This design was run with a modified .lib file in place of the original IHP SG13G2 PDK's. Gate delays, capacitances and power were changed (see the excerpt below), so these are not the results of the original IHP SG13G2. The PDK's .lef, .gds and wire RC files are unchanged.

`config.mk`:
```
export PLATFORM = ihp-sg13g2
export DESIGN_NAME = message_unpack
export DESIGN_NICKNAME = d
export VERILOG_FILES = /design/src/rtl/message_unpack_pkg.sv /design/src/rtl/message_unpack_bcd_byte_check.sv /design/src/rtl/message_unpack.sv
export SDC_FILE = /design/constraint.sdc
export NUM_CORES = 1
export LEC_CHECK = 0
export BUFFER_PORTS_ARGS = -buffer_cell sg13g2_buf_2
export CORE_ASPECT_RATIO = 1.4
export CORE_UTILIZATION = 55
export CTS_BUF_LIST = sg13g2_buf_16
export DETAILED_ROUTE_END_ITERATION = 10
export LIB_FILES = /design/modified/sg13g2_stdcell_typ_1p20V_25C.lib
export PLACE_DENSITY = 0.93
export SETUP_SLACK_MARGIN = 0.15
export SLEW_MARGIN = 20
export SYNTH_ARGS = -nofsm -noshare
export SYNTH_HDL_FRONTEND = slang
export SYNTH_HIERARCHICAL = 1
export SYNTH_SLANG_ARGS = --single-unit
export TNS_END_PERCENT = 30
```
`constraint.sdc`:
```
create_clock -name clk -period 2.8 [get_ports clk]
set_input_delay 0.14 -clock clk [delete_from_list [all_inputs] [get_ports clk]]
set_output_delay 0.14 -clock clk [all_outputs]
set_load 0.005 [all_outputs]
```
`src/rtl/message_unpack_pkg.sv`:
```
// Shared constants for the SHA-1 candidate message block layout.
// The encoder side of the collider uses the same word map and error indices.
package message_unpack_pkg;

    localparam logic [31:0] PAD_WORD        = 32'h8000_0000;
    localparam logic [31:0] LEN_WORD        = 32'd192;
    localparam int          WORDS_PER_FRAME = 16;

    // Word positions inside the 16-word frame.
    localparam logic [3:0] W_NONCE0   = 4'd0;
    localparam logic [3:0] W_NONCE1   = 4'd1;
    localparam logic [3:0] W_NONCE2   = 4'd2;
    localparam logic [3:0] W_NONCE3   = 4'd3;
    localparam logic [3:0] W_FIXED_HI = 4'd4;
    localparam logic [3:0] W_FIXED_LO = 4'd5;
    localparam logic [3:0] W_PAD      = 4'd6;
    localparam logic [3:0] W_LEN      = 4'd15;

    // Bit positions in the error vector.
    localparam int ERR_DIGIT = 0;
    localparam int ERR_SEP   = 1;
    localparam int ERR_PAD   = 2;
    localparam int ERR_LEN   = 3;
    localparam int ERR_FRAME = 4;
    localparam int ERR_W     = 5;

    typedef enum logic {
        ST_COLLECT = 1'b0,
        ST_PRESENT = 1'b1
    } state_t;

endpackage

```
`src/rtl/message_unpack_bcd_byte_check.sv`:
```
// Checks one message byte for a valid BCD digit (upper nibble zero, value 0..9).
module bcd_byte_check (
    input  logic [7:0] data,
    output logic [3:0] digit,
    output logic       ok
);

    // The lower nibble is passed through even when the byte is not a digit.
    assign digit = data[3:0];
    assign ok    = (data[7:4] == 4'd0) && (data[3:0] <= 4'd9);

endmodule

```
`src/rtl/message_unpack.sv`:
```
// Streaming decoder: recovers the BCD nonce and fixed data from a 16-word
// SHA-1 message block and validates digits, separators, padding, length and
// framing.
//
// Handshakes: a word moves when rx_valid && rx_ready on a rising edge; a
// result moves when tx_valid && tx_ready on a rising edge. Both ready/valid
// outputs are registered, and the result fields only change while tx_valid=0.
module message_unpack
    import message_unpack_pkg::*;
(
    input  logic              clk,
    input  logic              rst_n,
    input  logic [31:0]       rx_data,
    input  logic              rx_valid,
    input  logic              rx_last,
    output logic              rx_ready,
    output logic [59:0]       tx_nonce,
    output logic [55:0]       tx_fixed_data,
    output logic [ERR_W-1:0]  tx_error,
    output logic              tx_valid,
    input  logic              tx_ready,
    output state_t            dbg_state,
    output logic [3:0]        dbg_count
);

    state_t            state_q, state_d;
    logic              rx_ready_d, tx_valid_d;
    logic [3:0]        count_q;
    logic [ERR_W-1:0]  word_err;
    logic [3:0]        digit_v [4];
    logic [3:0]        ok_v;
    logic              rx_fire, tx_fire, at_end, final_word;

    assign rx_fire    = rx_valid && rx_ready;
    assign tx_fire    = tx_valid && tx_ready;
    assign at_end     = (count_q == 4'(WORDS_PER_FRAME - 1));
    assign final_word = rx_fire && (rx_last || at_end);

    assign dbg_state  = state_q;
    assign dbg_count  = count_q;

    // One checker per byte lane; lane 3 is the most significant byte.
    for (genvar i = 0; i < 4; i++) begin : g_lane
        bcd_byte_check u_check (
            .data  (rx_data[8*i+7:8*i]),
            .digit (digit_v[i]),
            .ok    (ok_v[i])
        );
    end

    // State register plus the registered handshake outputs.
    always_ff @(posedge clk or negedge rst_n) begin
        if (!rst_n) begin
            state_q  <= ST_COLLECT;
            rx_ready <= 1'b0;
            tx_valid <= 1'b0;
        end else begin
            state_q  <= state_d;
            rx_ready <= rx_ready_d;
            tx_valid <= tx_valid_d;
        end
    end

    // Next state: a frame ends on its last word, a result leaves on tx handshake.
    always_comb begin
        state_d = state_q;
        case (state_q)
            ST_COLLECT: if (final_word) state_d = ST_PRESENT;
            ST_PRESENT: if (tx_fire)    state_d = ST_COLLECT;
            default:                    state_d = ST_COLLECT;
        endcase
    end

    // Handshake outputs follow the state being entered so they are registered.
    always_comb begin
        rx_ready_d = (state_d == ST_COLLECT);
        tx_valid_d = (state_d == ST_PRESENT);
    end

    // Errors contributed by the word currently on rx_data, addressed by the counter.
    always_comb begin
        word_err = '0;
        case (count_q)
            W_NONCE0, W_NONCE1, W_NONCE2: word_err[ERR_DIGIT] = ~&ok_v;
            W_NONCE3: begin
                word_err[ERR_DIGIT] = ~&ok_v[3:1];
                word_err[ERR_SEP]   = (rx_data[7:0] != 8'd0);
            end
            W_FIXED_HI: word_err = '0;
            W_FIXED_LO: word_err[ERR_SEP] = (rx_data[7:0] != 8'd0);
            W_PAD:      word_err[ERR_PAD] = (rx_data != PAD_WORD);
            W_LEN:      word_err[ERR_LEN] = (rx_data != LEN_WORD);
            default:    word_err[ERR_PAD] = (rx_data != 32'd0);
        endcase
        // Early rx_last or a missing rx_last on word 15 both mean bad framing.
        word_err[ERR_FRAME] = rx_last ^ at_end;
    end

    // Field capture, word counter and sticky errors; all cleared after a result leaves.
    always_ff @(posedge clk or negedge rst_n) begin
        if (!rst_n) begin
            count_q       <= '0;
            tx_nonce      <= '0;
            tx_fixed_data <= '0;
            tx_error      <= '0;
        end else if (tx_fire) begin
            count_q       <= '0;
            tx_nonce      <= '0;
            tx_fixed_data <= '0;
            tx_error      <= '0;
        end else if (rx_fire) begin
            count_q  <= count_q + 4'd1;
            tx_error <= tx_error | word_err;
            case (count_q)
                W_NONCE0:   tx_nonce[59:44] <= {digit_v[3], digit_v[2], digit_v[1], digit_v[0]};
                W_NONCE1:   tx_nonce[43:28] <= {digit_v[3], digit_v[2], digit_v[1], digit_v[0]};
                W_NONCE2:   tx_nonce[27:12] <= {digit_v[3], digit_v[2], digit_v[1], digit_v[0]};
                W_NONCE3:   tx_nonce[11:0]  <= {digit_v[3], digit_v[2], digit_v[1]};
                W_FIXED_HI: tx_fixed_data[55:24] <= rx_data;
                W_FIXED_LO: tx_fixed_data[23:0]  <= rx_data[31:8];
                default: ;
            endcase
        end
    end

endmodule

```
`ihp-sg13g2_excerpts/config.mk`:
```
# Some lines of ihp-sg13g2/config.mk
# The design's config.mk overrides what is set with ?=.
export DONT_USE_CELLS += \
sg13g2_lgcp_1 \
sg13g2_sighold \
sg13g2_slgcp_1 \
sg13g2_dfrbp_2
export CORE_MARGIN ?= 17.5
export PLACE_DENSITY ?= 0.65
export MIN_ROUTING_LAYER    ?= Metal2
export MAX_ROUTING_LAYER    ?= Metal5
```
`ihp-sg13g2_excerpts/tech.lef`:
```
# Some lines of ihp-sg13g2/lef/sg13g2_tech.lef
LAYER Metal2
  TYPE ROUTING ;
  DIRECTION VERTICAL ;
  PITCH 0.48 ;
  WIDTH 0.20 ;
END Metal2
LAYER Metal3
  TYPE ROUTING ;
  DIRECTION HORIZONTAL ;
  PITCH 0.42 ;
  WIDTH 0.20 ;
END Metal3
LAYER Metal4
  TYPE ROUTING ;
  DIRECTION VERTICAL ;
  PITCH 0.48 ;
  WIDTH 0.20 ;
END Metal4
LAYER Metal5
  TYPE ROUTING ;
  DIRECTION HORIZONTAL ;
  PITCH 0.42 ;
  WIDTH 0.20 ;
END Metal5
# Some lines of ihp-sg13g2/lef/sg13g2_stdcell.lef
SITE CoreSite
  CLASS CORE ;
  SIZE 0.48 BY 3.78 ;
END CoreSite
```
`ihp-sg13g2_excerpts/setRC.tcl`:
```
# Some lines of ihp-sg13g2/setRC.tcl
# Resistance in kohm and capacitance in pF, per um of wire. Final timing uses extracted values instead.
set_layer_rc -layer Metal2 -resistance 2.53519E-03 -capacitance 1.69121E-04
set_layer_rc -layer Metal3 -resistance 1.54329E-03 -capacitance 1.82832E-04
set_layer_rc -layer Metal4 -resistance 6.31424E-04 -capacitance 1.66454E-04
set_layer_rc -layer Metal5 -resistance 6.84051E-04 -capacitance 8.57431E-05
set_wire_rc -signal -resistance 2.07259E-03 -capacitance 1.73072E-04
set_wire_rc -clock -resistance 2.48603E-03 -capacitance 1.44812E-04
```
`ihp-sg13g2_excerpts/modified/cells.lib`:
```
/* modified .lib (not the original values) */
/* An excerpt, not the whole library; the values are the modified ones that the flow read. It holds,
   for a selection of cell families, the type with the most instances after synthesis (run 1). Some
   cells of the worst setup path after synthesis (run 1) are included. Delay tables are given for
   some arcs of that path, cut to the rows and columns near its slews and loads. Where several
   tables fit an arc's edges, the slowest sets its delay; tables that set no delay on this path are
   left out. The other tables are samples, cut to their first index points. Everything else is left
   out. */
/* /design/modified/sg13g2_stdcell_typ_1p20V_25C.lib (modified) */
library (sg13g2_stdcell_typ_1p20V_25C) {
  delay_model : table_lookup;
  capacitive_load_unit (1,pf);
  leakage_power_unit : "1pW";
  time_unit : "1ns";
  voltage_unit : "1V";
  input_threshold_pct_fall : 50;
  input_threshold_pct_rise : 50;
  nom_voltage : 1.2;
  output_threshold_pct_fall : 50;
  output_threshold_pct_rise : 50;
  slew_lower_threshold_pct_fall : 20;
  slew_lower_threshold_pct_rise : 20;
  slew_upper_threshold_pct_fall : 80;
  slew_upper_threshold_pct_rise : 80;
  power_lut_template (POWER_7x7ds1) {
    variable_1 : input_transition_time;
    variable_2 : total_output_net_capacitance;
  }
  lu_table_template (TIMING_DELAY_7x7ds1) {
    variable_1 : input_net_transition;
    variable_2 : total_output_net_capacitance;
  }
  power_lut_template (passive_POWER_7x1ds1) {
    variable_1 : input_transition_time;
  }
  cell (sg13g2_a21oi_1) {
    area : 9.072;
    cell_leakage_power : 147.675;
    pin (Y) {
      direction : "output";
      function : "!((A1*A2)+B1)";
    }
    pin (A1) {
      direction : "input";
      capacitance : 0.0029235;
      rise_capacitance : 0.00289634;
      fall_capacitance : 0.00295066;
    }
    pin (A2) {
      direction : "input";
      capacitance : 0.00295801;
      rise_capacitance : 0.00300295;
      fall_capacitance : 0.00291307;
    }
    pin (B1) {
      direction : "input";
      capacitance : 0.00279194;
      rise_capacitance : 0.00286034;
      fall_capacitance : 0.00272356;
    }
  }
  cell (sg13g2_a21oi_2) {
    area : 14.5152;
    pin (Y) {
      direction : "output";
      function : "!((A1*A2)+B1)";
      timing () {
        related_pin : "A1";
        timing_sense : negative_unate;
        timing_type : combinational;
        cell_fall (TIMING_DELAY_7x7ds1) {
          index_1 ("0.174, 0.3294");
          index_2 ("0.001, 0.0468");
          values ( \
            "0.108092, 0.284735", \
            "0.13929, 0.362962" \
          );
        }
      }
    }
    pin (A1) {
      direction : "input";
      capacitance : 0.00563865;
      rise_capacitance : 0.00558537;
      fall_capacitance : 0.00569192;
    }
    pin (A2) {
      direction : "input";
      capacitance : 0.00589787;
      rise_capacitance : 0.00598622;
      fall_capacitance : 0.00580952;
    }
    pin (B1) {
      direction : "input";
      capacitance : 0.00547091;
      rise_capacitance : 0.0056082;
      fall_capacitance : 0.0053336;
    }
  }
  cell (sg13g2_and2_1) {
    area : 9.072;
    cell_leakage_power : 260.083;
    pin (X) {
      direction : "output";
      function : "(A*B)";
      timing () {
        related_pin : "A";
        timing_sense : positive_unate;
        timing_type : combinational;
        cell_rise (TIMING_DELAY_7x7ds1) {
          index_1 ("0.0186, 0.0966");
          index_2 ("0.001, 0.0234");
          values ( \
            "0.10475, 0.21343", \
            "0.15561, 0.265827" \
          );
        }
      }
      internal_power () {
        related_pin : "B";
        rise_power (POWER_7x7ds1) {
          index_1 ("0.0186, 0.0966");
          index_2 ("0.001, 0.0234, 0.039");
          values ( \
            "0.0111248, 0.0116978, 0.0117011", \
            "0.0107738, 0.0112867, 0.0114239" \
          );
        }
      }
    }
    pin (A) {
      direction : "input";
      capacitance : 0.00335618;
      rise_capacitance : 0.00335857;
      fall_capacitance : 0.00335378;
    }
    pin (B) {
      direction : "input";
      capacitance : 0.00334768;
      rise_capacitance : 0.00341814;
      fall_capacitance : 0.00327722;
    }
  }
  cell (sg13g2_buf_1) {
    area : 7.2576;
    cell_leakage_power : 132.38;
    pin (X) {
      direction : "output";
      function : "A";
    }
    pin (A) {
      direction : "input";
      capacitance : 0.00239919;
      rise_capacitance : 0.00243029;
      fall_capacitance : 0.00236809;
    }
  }
  cell (sg13g2_buf_8) {
    area : 23.5872;
    pin (X) {
      direction : "output";
      function : "A";
      timing () {
        related_pin : "A";
        timing_sense : positive_unate;
        timing_type : combinational;
        cell_fall (TIMING_DELAY_7x7ds1) {
          index_1 ("0.0966, 0.174");
          index_2 ("0.001, 0.1872");
          values ( \
            "0.119236, 0.198672", \
            "0.148675, 0.230686" \
          );
        }
      }
    }
    pin (A) {
      direction : "input";
      capacitance : 0.00907973;
      rise_capacitance : 0.00923138;
      fall_capacitance : 0.00892808;
    }
  }
  cell (sg13g2_dfrbpq_1) {
    area : 48.9888;
    cell_leakage_power : 934.244;
    pin (Q) {
      direction : "output";
      function : "IQ";
      timing () {
        related_pin : "CLK";
        timing_sense : non_unate;
        timing_type : rising_edge;
        cell_fall (TIMING_DELAY_7x7ds1) {
          index_1 ("0.0186, 0.0966");
          index_2 ("0.001, 0.0234, 0.039");
          values ( \
            "0.143485, 0.19448, 0.22667", \
            "0.178461, 0.229573, 0.261891" \
          );
        }
      }
    }
    pin (CLK) {
      direction : "input";
      capacitance : 0.00276968;
      rise_capacitance : 0.00296935;
      fall_capacitance : 0.00253673;
      internal_power () {
        rise_power (passive_POWER_7x1ds1) {
          index_1 ("0.0186, 0.0966");
          values ( \
            "0.0107154, 0.0103407" \
          );
        }
      }
    }
    pin (D) {
      direction : "input";
      capacitance : 0.00141962;
      rise_capacitance : 0.00140953;
      fall_capacitance : 0.00142972;
    }
    pin (RESET_B) {
      direction : "input";
      capacitance : 0.00508666;
      rise_capacitance : 0.00509659;
      fall_capacitance : 0.00507838;
    }
    ff (IQ,IQN) {
      clear : "RESET_B'";
      clocked_on : "CLK";
      next_state : "D";
    }
  }
  cell (sg13g2_inv_1) {
    area : 5.4432;
    cell_leakage_power : 105.845;
    pin (Y) {
      direction : "output";
      function : "!(A)";
      timing () {
        related_pin : "A";
        timing_sense : negative_unate;
        timing_type : combinational;
        cell_rise (TIMING_DELAY_7x7ds1) {
          index_1 ("0.0186, 0.0966, 0.174");
          index_2 ("0.001, 0.0234");
          values ( \
            "0.0205647, 0.0848969", \
            "0.0398334, 0.127379", \
            "0.0494593, 0.16103" \
          );
        }
      }
    }
    pin (A) {
      direction : "input";
      capacitance : 0.0030395;
      rise_capacitance : 0.00309435;
      fall_capacitance : 0.00298465;
    }
  }
  cell (sg13g2_mux2_1) {
    area : 18.144;
    cell_leakage_power : 586.287;
    pin (X) {
      direction : "output";
      function : "(!S*A0)+(S*A1)";
      timing () {
        related_pin : "S";
        timing_sense : negative_unate;
        timing_type : combinational;
        when : "(A0 * !A1)";
        cell_rise (TIMING_DELAY_7x7ds1) {
          index_1 ("0.0186, 0.0966");
          index_2 ("0.001, 0.0234");
          values ( \
            "0.145608, 0.232853", \
            "0.187567, 0.274943" \
          );
        }
      }
      internal_power () {
        related_pin : "S";
        rise_power (POWER_7x7ds1) {
          index_1 ("0.0186, 0.0966");
          index_2 ("0.001, 0.0234");
          values ( \
            "0.0131613, 0.0137132", \
            "0.0130289, 0.0135528" \
          );
        }
      }
    }
    pin (A0) {
      direction : "input";
      capacitance : 0.00283616;
      rise_capacitance : 0.00287947;
      fall_capacitance : 0.00279284;
    }
    pin (A1) {
      direction : "input";
      capacitance : 0.0029423;
      rise_capacitance : 0.00298544;
      fall_capacitance : 0.00289917;
    }
    pin (S) {
      direction : "input";
      capacitance : 0.00515132;
      rise_capacitance : 0.00519852;
      fall_capacitance : 0.00510411;
    }
  }
  cell (sg13g2_nand2_1) {
    area : 7.2576;
    cell_leakage_power : 90.9951;
    pin (Y) {
      direction : "output";
      function : "!(A*B)";
      timing () {
        related_pin : "A";
        timing_sense : negative_unate;
        timing_type : combinational;
        cell_rise (TIMING_DELAY_7x7ds1) {
          index_1 ("0.0186, 0.0966");
          index_2 ("0.001, 0.0234");
          values ( \
            "0.0206734, 0.0790429", \
            "0.0397721, 0.117857" \
          );
        }
      }
    }
    pin (A) {
      direction : "input";
      capacitance : 0.0024819;
      rise_capacitance : 0.00251777;
      fall_capacitance : 0.00244603;
    }
    pin (B) {
      direction : "input";
      capacitance : 0.00256118;
      rise_capacitance : 0.00266259;
      fall_capacitance : 0.00245977;
    }
  }
  cell (sg13g2_nor2_1) {
    area : 7.2576;
    cell_leakage_power : 167.505;
    pin (Y) {
      direction : "output";
      function : "!(A+B)";
    }
    pin (A) {
      direction : "input";
      capacitance : 0.00389207;
      rise_capacitance : 0.00385559;
      fall_capacitance : 0.00392855;
    }
    pin (B) {
      direction : "input";
      capacitance : 0.0037364;
      rise_capacitance : 0.00383075;
      fall_capacitance : 0.00364204;
    }
  }
  cell (sg13g2_nor3_2) {
    area : 16.3296;
    pin (Y) {
      direction : "output";
      function : "!(A+B+C)";
      timing () {
        related_pin : "A";
        timing_sense : negative_unate;
        timing_type : combinational;
        cell_rise (TIMING_DELAY_7x7ds1) {
          index_1 ("0.0186, 0.0966, 0.174");
          index_2 ("0.001, 0.0468");
          values ( \
            "0.102636, 0.403534", \
            "0.139489, 0.44375", \
            "0.161369, 0.475704" \
          );
        }
      }
    }
    pin (A) {
      direction : "input";
      capacitance : 0.0073724;
      rise_capacitance : 0.0072882;
      fall_capacitance : 0.0074566;
    }
    pin (B) {
      direction : "input";
      capacitance : 0.0073623;
      rise_capacitance : 0.00736019;
      fall_capacitance : 0.0073644;
    }
    pin (C) {
      direction : "input";
      capacitance : 0.00713197;
      rise_capacitance : 0.00735123;
      fall_capacitance : 0.00691269;
    }
  }
  cell (sg13g2_o21ai_1) {
    area : 9.072;
    cell_leakage_power : 154.501;
    pin (Y) {
      direction : "output";
      function : "!((A1+A2)*B1)";
      timing () {
        related_pin : "A1";
        timing_sense : negative_unate;
        timing_type : combinational;
        cell_rise (TIMING_DELAY_7x7ds1) {
          index_1 ("0.0186, 0.0966, 0.174");
          index_2 ("0.001, 0.0234");
          values ( \
            "0.108283, 0.362276", \
            "0.154464, 0.414772", \
            "0.184492, 0.459699" \
          );
        }
      }
    }
    pin (A1) {
      direction : "input";
      capacitance : 0.003911;
      rise_capacitance : 0.00401845;
      fall_capacitance : 0.00380355;
    }
    pin (A2) {
      direction : "input";
      capacitance : 0.0038751;
      rise_capacitance : 0.00409195;
      fall_capacitance : 0.00365825;
    }
    pin (B1) {
      direction : "input";
      capacitance : 0.00372317;
      rise_capacitance : 0.00382756;
      fall_capacitance : 0.00361878;
    }
  }
  cell (sg13g2_or2_1) {
    area : 9.072;
    cell_leakage_power : 148.215;
    pin (X) {
      direction : "output";
      function : "(A+B)";
      timing () {
        related_pin : "A";
        timing_sense : positive_unate;
        timing_type : combinational;
        cell_rise (TIMING_DELAY_7x7ds1) {
          index_1 ("0.0186, 0.0966");
          index_2 ("0.001, 0.0234");
          values ( \
            "0.0834227, 0.181065", \
            "0.138425, 0.236841" \
          );
        }
      }
    }
    pin (A) {
      direction : "input";
      capacitance : 0.00249344;
      rise_capacitance : 0.00248389;
      fall_capacitance : 0.00250297;
    }
    pin (B) {
      direction : "input";
      capacitance : 0.00232009;
      rise_capacitance : 0.00237245;
      fall_capacitance : 0.00226772;
    }
  }
  cell (sg13g2_xnor2_1) {
    area : 14.5152;
    cell_leakage_power : 455.755;
    pin (Y) {
      direction : "output";
      function : "!(A^B)";
      timing () {
        related_pin : "A";
        timing_sense : non_unate;
        timing_type : combinational;
        cell_rise (TIMING_DELAY_7x7ds1) {
          index_1 ("0.0186, 0.0966");
          index_2 ("0.001, 0.0234");
          values ( \
            "0.0750666, 0.257253", \
            "0.113074, 0.301645" \
          );
        }
      }
    }
    pin (A) {
      direction : "input";
      capacitance : 0.00736454;
      rise_capacitance : 0.00740802;
      fall_capacitance : 0.00732107;
    }
    pin (B) {
      direction : "input";
      capacitance : 0.00666569;
      rise_capacitance : 0.00669359;
      fall_capacitance : 0.00663778;
    }
  }
}
```
Results with the modified .lib:
* Cells and area after synthesis (run 1), for the excerpt's cell types
** Cells by type
- dfrbpq_1 :: count 127, area of all instances 6221.6 um2
- mux2_1 :: count 111, area of all instances 2014.0 um2
- and2_1 :: count 55, area of all instances 499.0 um2
- buf_1 :: count 22, area of all instances 159.7 um2
- nor2_1 :: count 11, area of all instances 79.8 um2
- buf_8 :: count 9, area of all instances 212.3 um2
- o21ai_1 :: count 9, area of all instances 81.6 um2
- a21oi_1 :: count 7, area of all instances 63.5 um2
- a21oi_2 :: count 5, area of all instances 72.6 um2
- nand2_1 :: count 5, area of all instances 36.3 um2
- inv_1 :: count 4, area of all instances 21.8 um2
- xnor2_1 :: count 3, area of all instances 43.5 um2
- nor3_2 :: count 2, area of all instances 32.7 um2
- or2_1 :: count 2, area of all instances 18.1 um2
- other types (16) :: count 50, area of all instances 829.1 um2
- all cells :: count 422, area of all instances 10385.6 um2

* Cell delays on the worst setup path before layout (run 1)
No wires, ideal clock.
** Launch
- Path kind :: flip-flop to flip-flop
- Clock arrival at the launching flip-flop :: 0.0000 ns
** Arcs
- dfrbpq_1 :: pins CLK -> Q, edge in and out rise -> fall, input transition 0.0000 ns, fanout 2, load 0.0228 pF, cell delay 0.1847 ns, arrival at the output 0.1847 ns
- buf_16 :: pins A -> X, edge in and out fall -> fall, input transition 0.0715 ns, fanout 8, load 0.0314 pF, cell delay 0.1115 ns, arrival at the output 0.2962 ns
- nor3_2 :: pins A -> Y, edge in and out fall -> rise, input transition 0.0281 ns, fanout 5, load 0.0264 pF, cell delay 0.2745 ns, arrival at the output 0.5707 ns
- a21oi_2 :: pins A1 -> Y, edge in and out rise -> fall, input transition 0.2968 ns, fanout 1, load 0.0089 pF, cell delay 0.1698 ns, arrival at the output 0.7405 ns
- buf_8 :: pins A -> X, edge in and out fall -> fall, input transition 0.1199 ns, fanout 7, load 0.0483 pF, cell delay 0.1485 ns, arrival at the output 0.8890 ns
- buf_16 :: pins A -> X, edge in and out fall -> fall, input transition 0.0438 ns, fanout 10, load 0.0510 pF, cell delay 0.1000 ns, arrival at the output 0.9890 ns
- mux2_1 :: pins S -> X, edge in and out fall -> rise, input transition 0.0313 ns, fanout 1, load 0.0014 pF, cell delay 0.1540 ns, arrival at the output 1.1430 ns
** End of the path
- Arrival time :: 1.1430 ns
- Data required time :: 2.6882 ns
- Setup slack :: 1.5453 ns

Results with the modified .lib:
==> results.sh, run 1 <==
export IMPL_ys_seq_area_share_pct=59.91
export IMPL_worst_setup_path_end_kind="flip-flop"
export IMPL_cts_tree="built"
export IMPL_grtUsageTotal_pct=11.05
export IMPL_fmax_mhz=525.8
export IMPL_cpPeakStageDelay_ps=380
export IMPL_slowest_stage="a21oi_1"
export IMPL_worst_slew_pin_slew_ps=414.5
export IMPL_cts_buffers_inserted=49
export IMPL_clock_path_buffers=3
export IMPL_cts_root_buf="buf_16"
export IMPL_grt_first_pass_wirelength_mm=35.69
export IMPL_drive_above_1_share_pct=36.24
export IMPL_p_leak_nw=873.0
export IMPL_die_h_um=197.6
export IMPL_hold_ws_ps=60.73
export IMPL_cp_required_ps=3040
export IMPL_rrSetupSlack_ps=900
export IMPL_ys_warn_count=7
export IMPL_slew_viol_final=0
export IMPL_port_buffers=164
export IMPL_die_area_um2=29860
export IMPL_switching_share_pct=22.16
export IMPL_r2r_end="tx_fixed_data[9]"
export IMPL_ff2ff_path_depth=5
export IMPL_hold_class="primary input to async pin"
export IMPL_syn_inst=422
export IMPL_power_frac_clock_pct=34.3
export IMPL_clk_latency_ps=360
export IMPL_max_slew_margin_pct=83.47
export IMPL_wirelength_mm=24.26
export IMPL_syn_area_um2=10390
export IMPL_crit_path_start_kind="flip-flop"
export IMPL_ios=165
export IMPL_layout_commonest_cell="buf_2"
export IMPL_arrival_ps=2140
export IMPL_combPwrFrac_pct=22.0
export IMPL_post_dp_hpwl_mm=17.41
export IMPL_fp_coreArea_um2=18370
export IMPL_synth_distinct_cells=30
export IMPL_finalSetupViolCount=0
export IMPL_cts_htree_levels=5
export IMPL_max_cap_viol_count=0
export IMPL_finalCritPeriodShare_pct=67.92
export IMPL_tap_cells=0
export IMPL_grt_max_degree=17
export IMPL_skew_ps=7.946
export IMPL_critPathTopFamily="buffers and inverters"
export IMPL_drc=0
export IMPL_p_int_mw=7.003
export IMPL_crit_top_cell="buf_1"
export IMPL_critPathBufInv=2
export IMPL_power_total_mw=8.998
export IMPL_layout_cells_non_filler=643
export IMPL_hold_violations=0
export IMPL_grt_overflow=0
export IMPL_cts_repair_resized=0
export IMPL_clkTransAtPathRegs_ps=20
export IMPL_dieWidth_um=151.1
export IMPL_finalSetupTns_ps=0
export IMPL_rsz0062_at_grt="no"
export IMPL_antenna_found_initial=0
export IMPL_post_cts_setup_buffer_count=0
export IMPL_vias=4173
export IMPL_viasPerCell=6.490
export IMPL_cts_sinks=127
export IMPL_vdd_drop_max_uv=9121
export IMPL_drv_fanout=1
export IMPL_synth_seq_cells=127
export IMPL_crit_type="flip-flop to flip-flop"
export IMPL_ctsHoldBuffers=0
export IMPL_initial_core_util_pct=56.55
export IMPL_path_cells="and2_1 -> a21oi_1 -> buf_1 -> buf_1 -> mux2_1"
export IMPL_area_growth_pct=32.65
export IMPL_rows=42
export IMPL_gp_congestion=0.5403
export IMPL_final_cell_mix="buf_2 (165), dfrbpq_1 (127), mux2_1 (111)"
export IMPL_finalCriticalPeriod_ps=1902
export IMPL_drtIter0Drc=254
export IMPL_nNetsFinal=681
export IMPL_avgSynthCellArea_um2=24.61
export IMPL_powerDensity_nw_per_um2=653.1
export IMPL_switching_power_mw=1.994
export IMPL_status="complete, but fails checks"
export IMPL_drtPass1Iterations=4
export IMPL_violations="max-fanout violations"
export IMPL_seq_power_share_pct=43.7
export IMPL_path_max_fanout=8
export IMPL_routedWlPerCell_um=37.73
export IMPL_syn_nets=459
export IMPL_dpl_cell_count=593
export IMPL_n_antenna_cell=0
export IMPL_final_core_util_pct=75.01
export IMPL_grt_pass1_vias=4340
export IMPL_antenna_left=0
export IMPL_r2r_start="dbg_state"
## how the worst max path moves through the flow
stage,startpoint,to,slack (ps),cells past startpoint
6_report,dbg_state,tx_fixed_data[9],900,5
5_1_grt,dbg_state,tx_fixed_data[9],750,5
4_1_cts,dbg_state,tx_fixed_data[12],870,5
3_5_place_dp,tx_ready,tx_fixed_data[10],880,6
3_3_place_gp,tx_ready,tx_fixed_data[7],1010,6
2_1_floorplan,dbg_count[2],tx_nonce[17],1550,6
## layer usage
layer   global-route usage (%)  wire, um  vias to the layer above  part of all wire, %
Metal5                       0         0                        -                    0
Metal4                  0.2972       794                        0                  3.3
Metal3                   14.95      9400                      125                   39
Metal2                   30.42     14060                     2042                   58
Metal1                       -         -                     2006                    -
## sequential cells by signal (all words and copies together), names as in the netlist
name	flops
rx_ready	1
tx_fixed_data	56
dbg_count	4
dbg_state	1
tx_error	5
tx_nonce	60
## power groups by stage
stage	registers, mW	clock network, mW	logic [mW]
final	3.93	3.09	1.98
after global routing	4.00	3.20	2.11
after CTS	3.94	3.10	1.99
after detailed placement	3.92	0	1.93
after global placement	3.89	0	1.88
after floorplan	3.82	0	1.21
## Yosys cell counts
cell      number  area (um2)
a21oi_1        7       63.50
a21oi_2        5       72.58
a22oi_1        1       10.85
and2_1        55       499.0
and3_1         2       25.40
and4_2         1       16.33
buf_1         22       159.7
buf_16         5       226.8
buf_2          2       18.14
buf_4          5       72.58
buf_8          9       212.3
dfrbpq_1     127        6222
inv_1          4       21.77
mux2_1       111        2014
mux2_2         6       119.8
nand2_1        5       36.29
nand2_2        1       10.89
nand2b_1       1       9.072
nand3_1        4       36.29
nand4_1        2       21.77
nor2_1        11       79.83
nor2b_1        1       9.072
nor3_1         5       45.36
nor3_2         2       32.66
nor4_1         7       76.20
nor4_2         4       87.09
o21ai_1        9       81.65
or2_1          2       18.14
xnor2_1        3       43.55
xor2_1         3       43.55
## kinds of logic after synthesis
logic type / Yosys count / synth area share [%]
compound gates: 22 / 2.201
xor+xnor: 6 / 0.8386
buf+inv: 47 / 6.848
flops: 127 / 59.91
mux: 117 / 20.55
simple gates: 103 / 9.661
## metrics by stage
step	setup slack [ps]	cell area (um2)
finish	898.2	13780
global route	750.6	13780
floorplan	1545	10390
detailed placement	879.7	11550
global placement	1008	11550
CTS	874.4	13780
## layout make-up
| cell class | instances | area, um2 |
|---|---|---|
| Fill cell | 646 | 4589 |
| Multi-Input combinational cell | 248 | 3453 |
| Timing Repair Buffer | 214 | 1853 |
| Clock inverter | 1 | 5.443 |
| Clock buffer | 49 | 2223 |
| Inverter | 4 | 21.77 |
| Sequential cell | 127 | 6222 |
(Power assumes the default switching activity.)
==> run 2: changes to the inputs <==
- CORE_UTILIZATION: 55 -> 53
- PLACE_DENSITY: 0.93 -> 0.91
- clock period: 2.8 -> 1.8 ns (I/O delays scaled with it)
Results with the modified .lib:
==> results.sh, run 2 (synthesis results as in run 1) <==
export IMPL_status="complete, but fails checks"
export IMPL_violations="max-fanout violations"
export IMPL_fp_coreArea_um2=19110
export IMPL_ios=165
export IMPL_initial_core_util_pct=54.33
export IMPL_slowest_stage="a21oi_2"
export IMPL_grt_pass1_vias=4255
export IMPL_gp_congestion=0.5526
export IMPL_finalSetupViolCount=0
export IMPL_path_max_fanout=8
export IMPL_drive_above_1_share_pct=36.66
export IMPL_grt_overflow=0
export IMPL_finalCritPeriodShare_pct=85.80
export IMPL_cts_tree="built"
export IMPL_dpl_cell_count=600
export IMPL_hp_start="tx_ready"
export IMPL_nNetsFinal=690
export IMPL_max_slew_margin_pct=78.41
export IMPL_drv_fanout=1
export IMPL_rsz0062_at_grt="no"
export IMPL_area_growth_pct=33.63
export IMPL_top_register="tx_nonce"
export IMPL_grt_max_degree=17
export IMPL_dieWidth_um=153.3
export IMPL_vdd_drop_max_uv=13800
export IMPL_biggestRegsByFlops="tx_nonce x60, tx_fixed_data x56, tx_error x5"
export IMPL_clkTransAtPathRegs_ps=20
export IMPL_drc=0
export IMPL_finalCriticalPeriod_ps=1544
export IMPL_path_cells="nand2_2 -> nor3_2 -> a21oi_2 -> buf_4 -> mux2_1"
export IMPL_cts_sinks=127
export IMPL_drtIter0Drc=289
export IMPL_grt_first_pass_wirelength_mm=35.65
export IMPL_worst_setup_path_end_kind="flip-flop"
export IMPL_vias=4214
export IMPL_die_area_um2=30760
export IMPL_hold_class="primary input to flip-flop"
export IMPL_viasPerCell=6.463
export IMPL_power_total_mw=13.96
export IMPL_p_leak_nw=955.7
export IMPL_skew_ps=14.58
export IMPL_slew_viol_final=0
export IMPL_rows=43
export IMPL_grtUsageTotal_pct=10.71
export IMPL_max_cap_viol_count=0
export IMPL_cts_root_buf="buf_16"
export IMPL_powerDensity_nw_per_um2=1006
export IMPL_cp_required_ps=2040
export IMPL_hold_violations=0
export IMPL_final_core_util_pct=72.61
export IMPL_cts_htree_levels=5
export IMPL_largest_reg_flops=60
export IMPL_post_dp_hpwl_mm=17.91
export IMPL_die_h_um=200.6
export IMPL_critPathTopFamily="simple AND/OR/NAND/NOR gates"
export IMPL_antenna_found_initial=0
export IMPL_antenna_left=0
export IMPL_crit_path_start_kind="flip-flop"
export IMPL_fillers=729
export IMPL_n_antenna_cell=0
export IMPL_clk_latency_ps=360
export IMPL_port_buffers=164
export IMPL_tap_cells=0
export IMPL_final_cell_mix="buf_2 (167), dfrbpq_1 (127), mux2_1 (111)"
export IMPL_critPathBufInv=1
export IMPL_critPathLaunch="rx_ready"
export IMPL_arrival_ps=1780
export IMPL_clock_path_buffers=3
export IMPL_wirelength_mm=24.26
export IMPL_finalSetupTns_ps=0
export IMPL_drtPass1Iterations=4
export IMPL_ctsHoldBuffers=0
export IMPL_layout_cells_non_filler=652
export IMPL_r2r_start="rx_ready"
export IMPL_routedWlPerCell_um=37.21
export IMPL_layout_commonest_cell="buf_2"
export IMPL_cts_buffers_inserted=49
export IMPL_crit_type="flip-flop to flip-flop"
export IMPL_worst_slew_pin_slew_ps=541.5
export IMPL_cpPeakStageDelay_ps=400
export IMPL_fmax_mhz=647.5
-- run 2: changes by cell type in the layout (fill, tap and decap cells not counted) --
cell,delta
buf_1,+4
buf_4,+2
and2_2,+1
buf_2,+2
and2_1,-1
buf_8,+1
-- run 2: cell type report --
class | instances | area (um2) | area share, %
Multi-Input combinational cell | 248 | 3455 | 24.89
Timing Repair Buffer | 223 | 1952 | 14.07
Sequential cell | 127 | 6222 | 44.83
Clock inverter | 1 | 5.443 | 0.03922
Inverter | 4 | 21.77 | 0.1569
Clock buffer | 49 | 2223 | 16.02
-- run 2: worst paths after layout --
| check | slack (ps) | to | depth (start not counted) |
|---|---|---|---|
| hold reg to reg | 320 | tx_error[1] | 2 |
| max in group asynchronous | 1150 | tx_fixed_data[37] | 3 |
| setup / recovery | 260 | tx_nonce[21] | 5 |
| setup reg to reg | 260 | tx_nonce[21] | 5 |
| min in group asynchronous | 180 | tx_fixed_data[2] | 2 |
| hold / removal | 50 | dbg_state | 3 |
-- run 2: metrics by stage --
| step | hold WS [ps] | cell area [um2] | worst slack (ps) |
|---|---|---|---|
| final | 49.04 | 13880 | 255.7 |
| after detailed placement | 325.1 | 11620 | 260.1 |
| after global routing | 37.81 | 13880 | 153.6 |
| after floorplan | 180.2 | 10390 | 545.3 |
| after CTS | 40.80 | 13850 | 235.7 |
| after global placement | 295.1 | 11620 | 334.9 |
-- run 2: timing repair --
action	in CTS	in global routing
gates resized for setup	0	1
setup endpoints to repair	0	26
setup buffers	0	2
-- run 2: worst reg2reg max path, delay by kind of cell, from the launching register on --
kind	cells	stage delay, ps
and+or+nand+nor	2	410
AOI/OAI and AO/OA	1	400
buffers and inverters	1	240
muxes	1	210
DFF	1	180
-- run 2: report_power, final --
group	total, mW	internal (mW)	switching (mW)
clock	4.79	3.46	1.33
sequential	6.11	5.51	0.599
combinational	3.06	1.94	1.13
-- run 2: metal layers --
metal   up-vias  wire, um  global-route usage, %
Metal2     2052     14050                  30.74
Metal1     2017         -                      -
Metal5        -        27                      0
Metal4        5       793                 0.1514
Metal3      140      9395                  14.20
==> run 3: changes to the inputs <==
- CORE_UTILIZATION: 53 -> 52
- PLACE_DENSITY: 0.91 -> 0.9
- SYNTH_HIERARCHICAL: 1 -> not set
Results with the modified .lib:
==> results.sh, run 3 <==
export IMPL_initial_core_util_pct=53.14
export IMPL_dieWidth_um=150.5
export IMPL_layout_commonest_cell="buf_2"
export IMPL_die_area_um2=29620
export IMPL_finalSetupViolCount=0
export IMPL_biggestRegsByFlops="tx_nonce x60, tx_fixed_data x56, tx_error x5"
export IMPL_crit_top_cell="buf_1"
export IMPL_finalSetupTns_ps=0
export IMPL_wirelength_mm=23.83
export IMPL_synth_distinct_cells=27
export IMPL_antenna_left=0
export IMPL_powerDensity_nw_per_um2=1017
export IMPL_cts_buffers_inserted=49
export IMPL_synth_top_area_share_pct=64.01
export IMPL_yosysMostFrequentCell="dfrbpq_1"
export IMPL_largest_reg_flops=60
export IMPL_tap_cells=0
export IMPL_crit_type="flip-flop to flip-flop"
export IMPL_antenna_found_initial=0
export IMPL_ys_top_cells_by_area="dfrbpq_1 (64%), mux2_1 (21%), and2_1 (3.0%)"
export IMPL_fillers=658
export IMPL_max_cap_viol_count=0
export IMPL_port_buffers=164
export IMPL_busiest_layer="Metal2"
export IMPL_vias=4053
export IMPL_hold_class="primary input to async pin"
export IMPL_skew_ps=8.076
export IMPL_cts_htree_levels=5
export IMPL_critPathTopFamily="buffers and inverters"
export IMPL_critPathBufInv=3
export IMPL_drtPass1Iterations=4
export IMPL_final_core_util_pct=75.08
export IMPL_synthSimpleGateAreaFrac_pct=7.822
export IMPL_drive_above_1_share_pct=35.29
export IMPL_arrival_ps=1850
export IMPL_synth_xor_area_share_pct=1.045
export IMPL_cts_tree="built"
export IMPL_hold_violations=0
export IMPL_n_antenna_cell=0
export IMPL_worst_setup_path_end_kind="flip-flop"
export IMPL_area_growth_pct=41.27
export IMPL_clock_path_buffers=3
export IMPL_path_max_fanout=6
export IMPL_ys_warn_count=1
export IMPL_ys_flop_type="dfrbpq_1"
export IMPL_crit_path_start_kind="flip-flop"
export IMPL_ff2ff_path_depth=6
export IMPL_worst_slew_pin_slew_ps=506.9
export IMPL_cpPeakStageDelay_ps=290
export IMPL_finalCriticalPeriod_ps=1621
export IMPL_grt_pass1_vias=4170
export IMPL_cts_root_buf="buf_16"
export IMPL_fp_coreArea_um2=18290
export IMPL_top_register="tx_nonce"
export IMPL_p_leak_nw=853.0
export IMPL_slew_viol_final=0
export IMPL_violations="max-fanout violations"
export IMPL_nNetsFinal=684
export IMPL_ios=165
export IMPL_synth_compound_area_share_pct=2.314
export IMPL_drv_fanout=1
export IMPL_avgSynthCellArea_um2=25.25
export IMPL_synth_top_cells_by_count="dfrbpq_1 (127), mux2_1 (112), and2_1 (32)"
export IMPL_finalCritPeriodShare_pct=90.07
export IMPL_final_cell_mix="buf_2 (169), dfrbpq_1 (127), mux2_1 (112)"
export IMPL_slowest_stage="mux2_1"
export IMPL_rrSetupSlack_ps=180
export IMPL_yosys_area_top_type="dfrbpq_1"
export IMPL_grt_use_metal3_pct=14.75
export IMPL_grt_max_degree=17
export IMPL_drc=0
export IMPL_syn_nets=422
export IMPL_r2r_start="dbg_count[3]"
export IMPL_grtUsageTotal_pct=10.76
export IMPL_status="complete, but fails checks"
export IMPL_syn_area_um2=9720
export IMPL_grt_overflow=0
export IMPL_drtIter0Drc=261
export IMPL_clk_latency_ps=360
export IMPL_max_slew_margin_pct=79.78
export IMPL_die_h_um=196.8
export IMPL_fmax_mhz=616.8
export IMPL_rows=42
export IMPL_viasPerCell=6.274
export IMPL_ys_seq_area_share_pct=64.01
export IMPL_r2r_end="tx_nonce[26]"
export IMPL_grt_first_pass_wirelength_mm=34.50
export IMPL_post_dp_hpwl_mm=17.05
export IMPL_use_metal4_pct=0.3282
export IMPL_gp_congestion=0.5831
export IMPL_synth_mux_area_fraction_pct=20.91
export IMPL_rsz0062_at_grt="yes"
export IMPL_cts_sinks=127
export IMPL_synth_seq_cells=127
export IMPL_synth_comb_area_leader="multiplexers"
export IMPL_cp_required_ps=2030
export IMPL_clkTransAtPathRegs_ps=20
export IMPL_metal2_usage_pct=29.33
export IMPL_routedWlPerCell_um=36.89
export IMPL_syn_inst=385
export IMPL_path_cells="inv_1 -> nand3_1 -> o21ai_1 -> buf_1 -> buf_1 -> mux2_1"
export IMPL_vdd_drop_max_uv=13590
==> run 3: worst register-to-register path: stages (launching register included) <==
cell and delay (ps):
dfrbpq_1 230, inv_1 140, nand3_1 190, o21ai_1 250, buf_1 150, buf_1 260, mux2_1 290
==> run 3: final cells by class <==
| type | count | area (um2) | share of cell area, % |
|---|---|---|---|
| flip-flops and latches | 127 | 6222 | 45.31 |
| inverters | 10 | 54.43 | 0.3964 |
| multi-input cells | 225 | 3124 | 22.75 |
| clock inverters | 1 | 5.443 | 0.03964 |
| clock buffers | 49 | 2223 | 16.19 |
| repair buffers | 234 | 2103 | 15.31 |
==> run 3: per-layer routing <==
metal / vias up / wire length (um)
Metal5: - / 0
Metal4: 0 / 772
Metal3: 134 / 9245
Metal2: 1946 / 13810
Metal1: 1973 / -
==> run 3: power breakdown <==
part	internal [mW]	switching [mW]
Combinational	1.93	1.15
Sequential	5.51	0.582
Clock	3.46	1.33
Total	10.9	3.06
==> run 3: logic make-up (layout without fill, tap and decap cells) <==
group / after synthesis / count (layout)
flip-flops: 127 / 127
multiplexers: 112 / 112
AND/OR/NAND/NOR: 83 / 83
buffers and inverters: 33 / 294
AO/OA/AOI/OAI: 23 / 23
XOR/XNOR: 7 / 7
==> run 3: worst max path at each step <==
stage	from	end	slack (ps)	cells after the start
6_report	dbg_count[3]	tx_nonce[26]	180	6
5_1_grt	dbg_count[3]	tx_nonce[25]	100	6
2_1_floorplan	rx_ready	tx_nonce[10]	420	6
3_5_place_dp	dbg_count[1]	tx_fixed_data[31]	150	6
4_1_cts	rx_ready	tx_nonce[17]	150	6
3_3_place_gp	dbg_count[1]	tx_fixed_data[31]	180	6
==> run 3: what timing repair did <==
item                       4_1_cts  5_1_grt
pin swaps                        1        5
hold buffers                     5        0
gates resized for setup          0        6
setup buffers                    1        8
setup endpoints to repair        7       93
hold endpoints to repair         5        0
==> run 3: metrics by stage <==
step,instances,worst slack [ps],hold slack [ps],instance area (um2),total power [mW]
floorplan,385,423.0,180.2,9720,7.643
global placement,582,180.1,284.9,11330,8.973
detailed placement,582,145.3,306.3,11330,9.094
CTS,638,153.2,12.16,13650,13.97
global route,646,102.6,4.466,13730,14.42
finish,646,178.7,20.45,13730,13.96
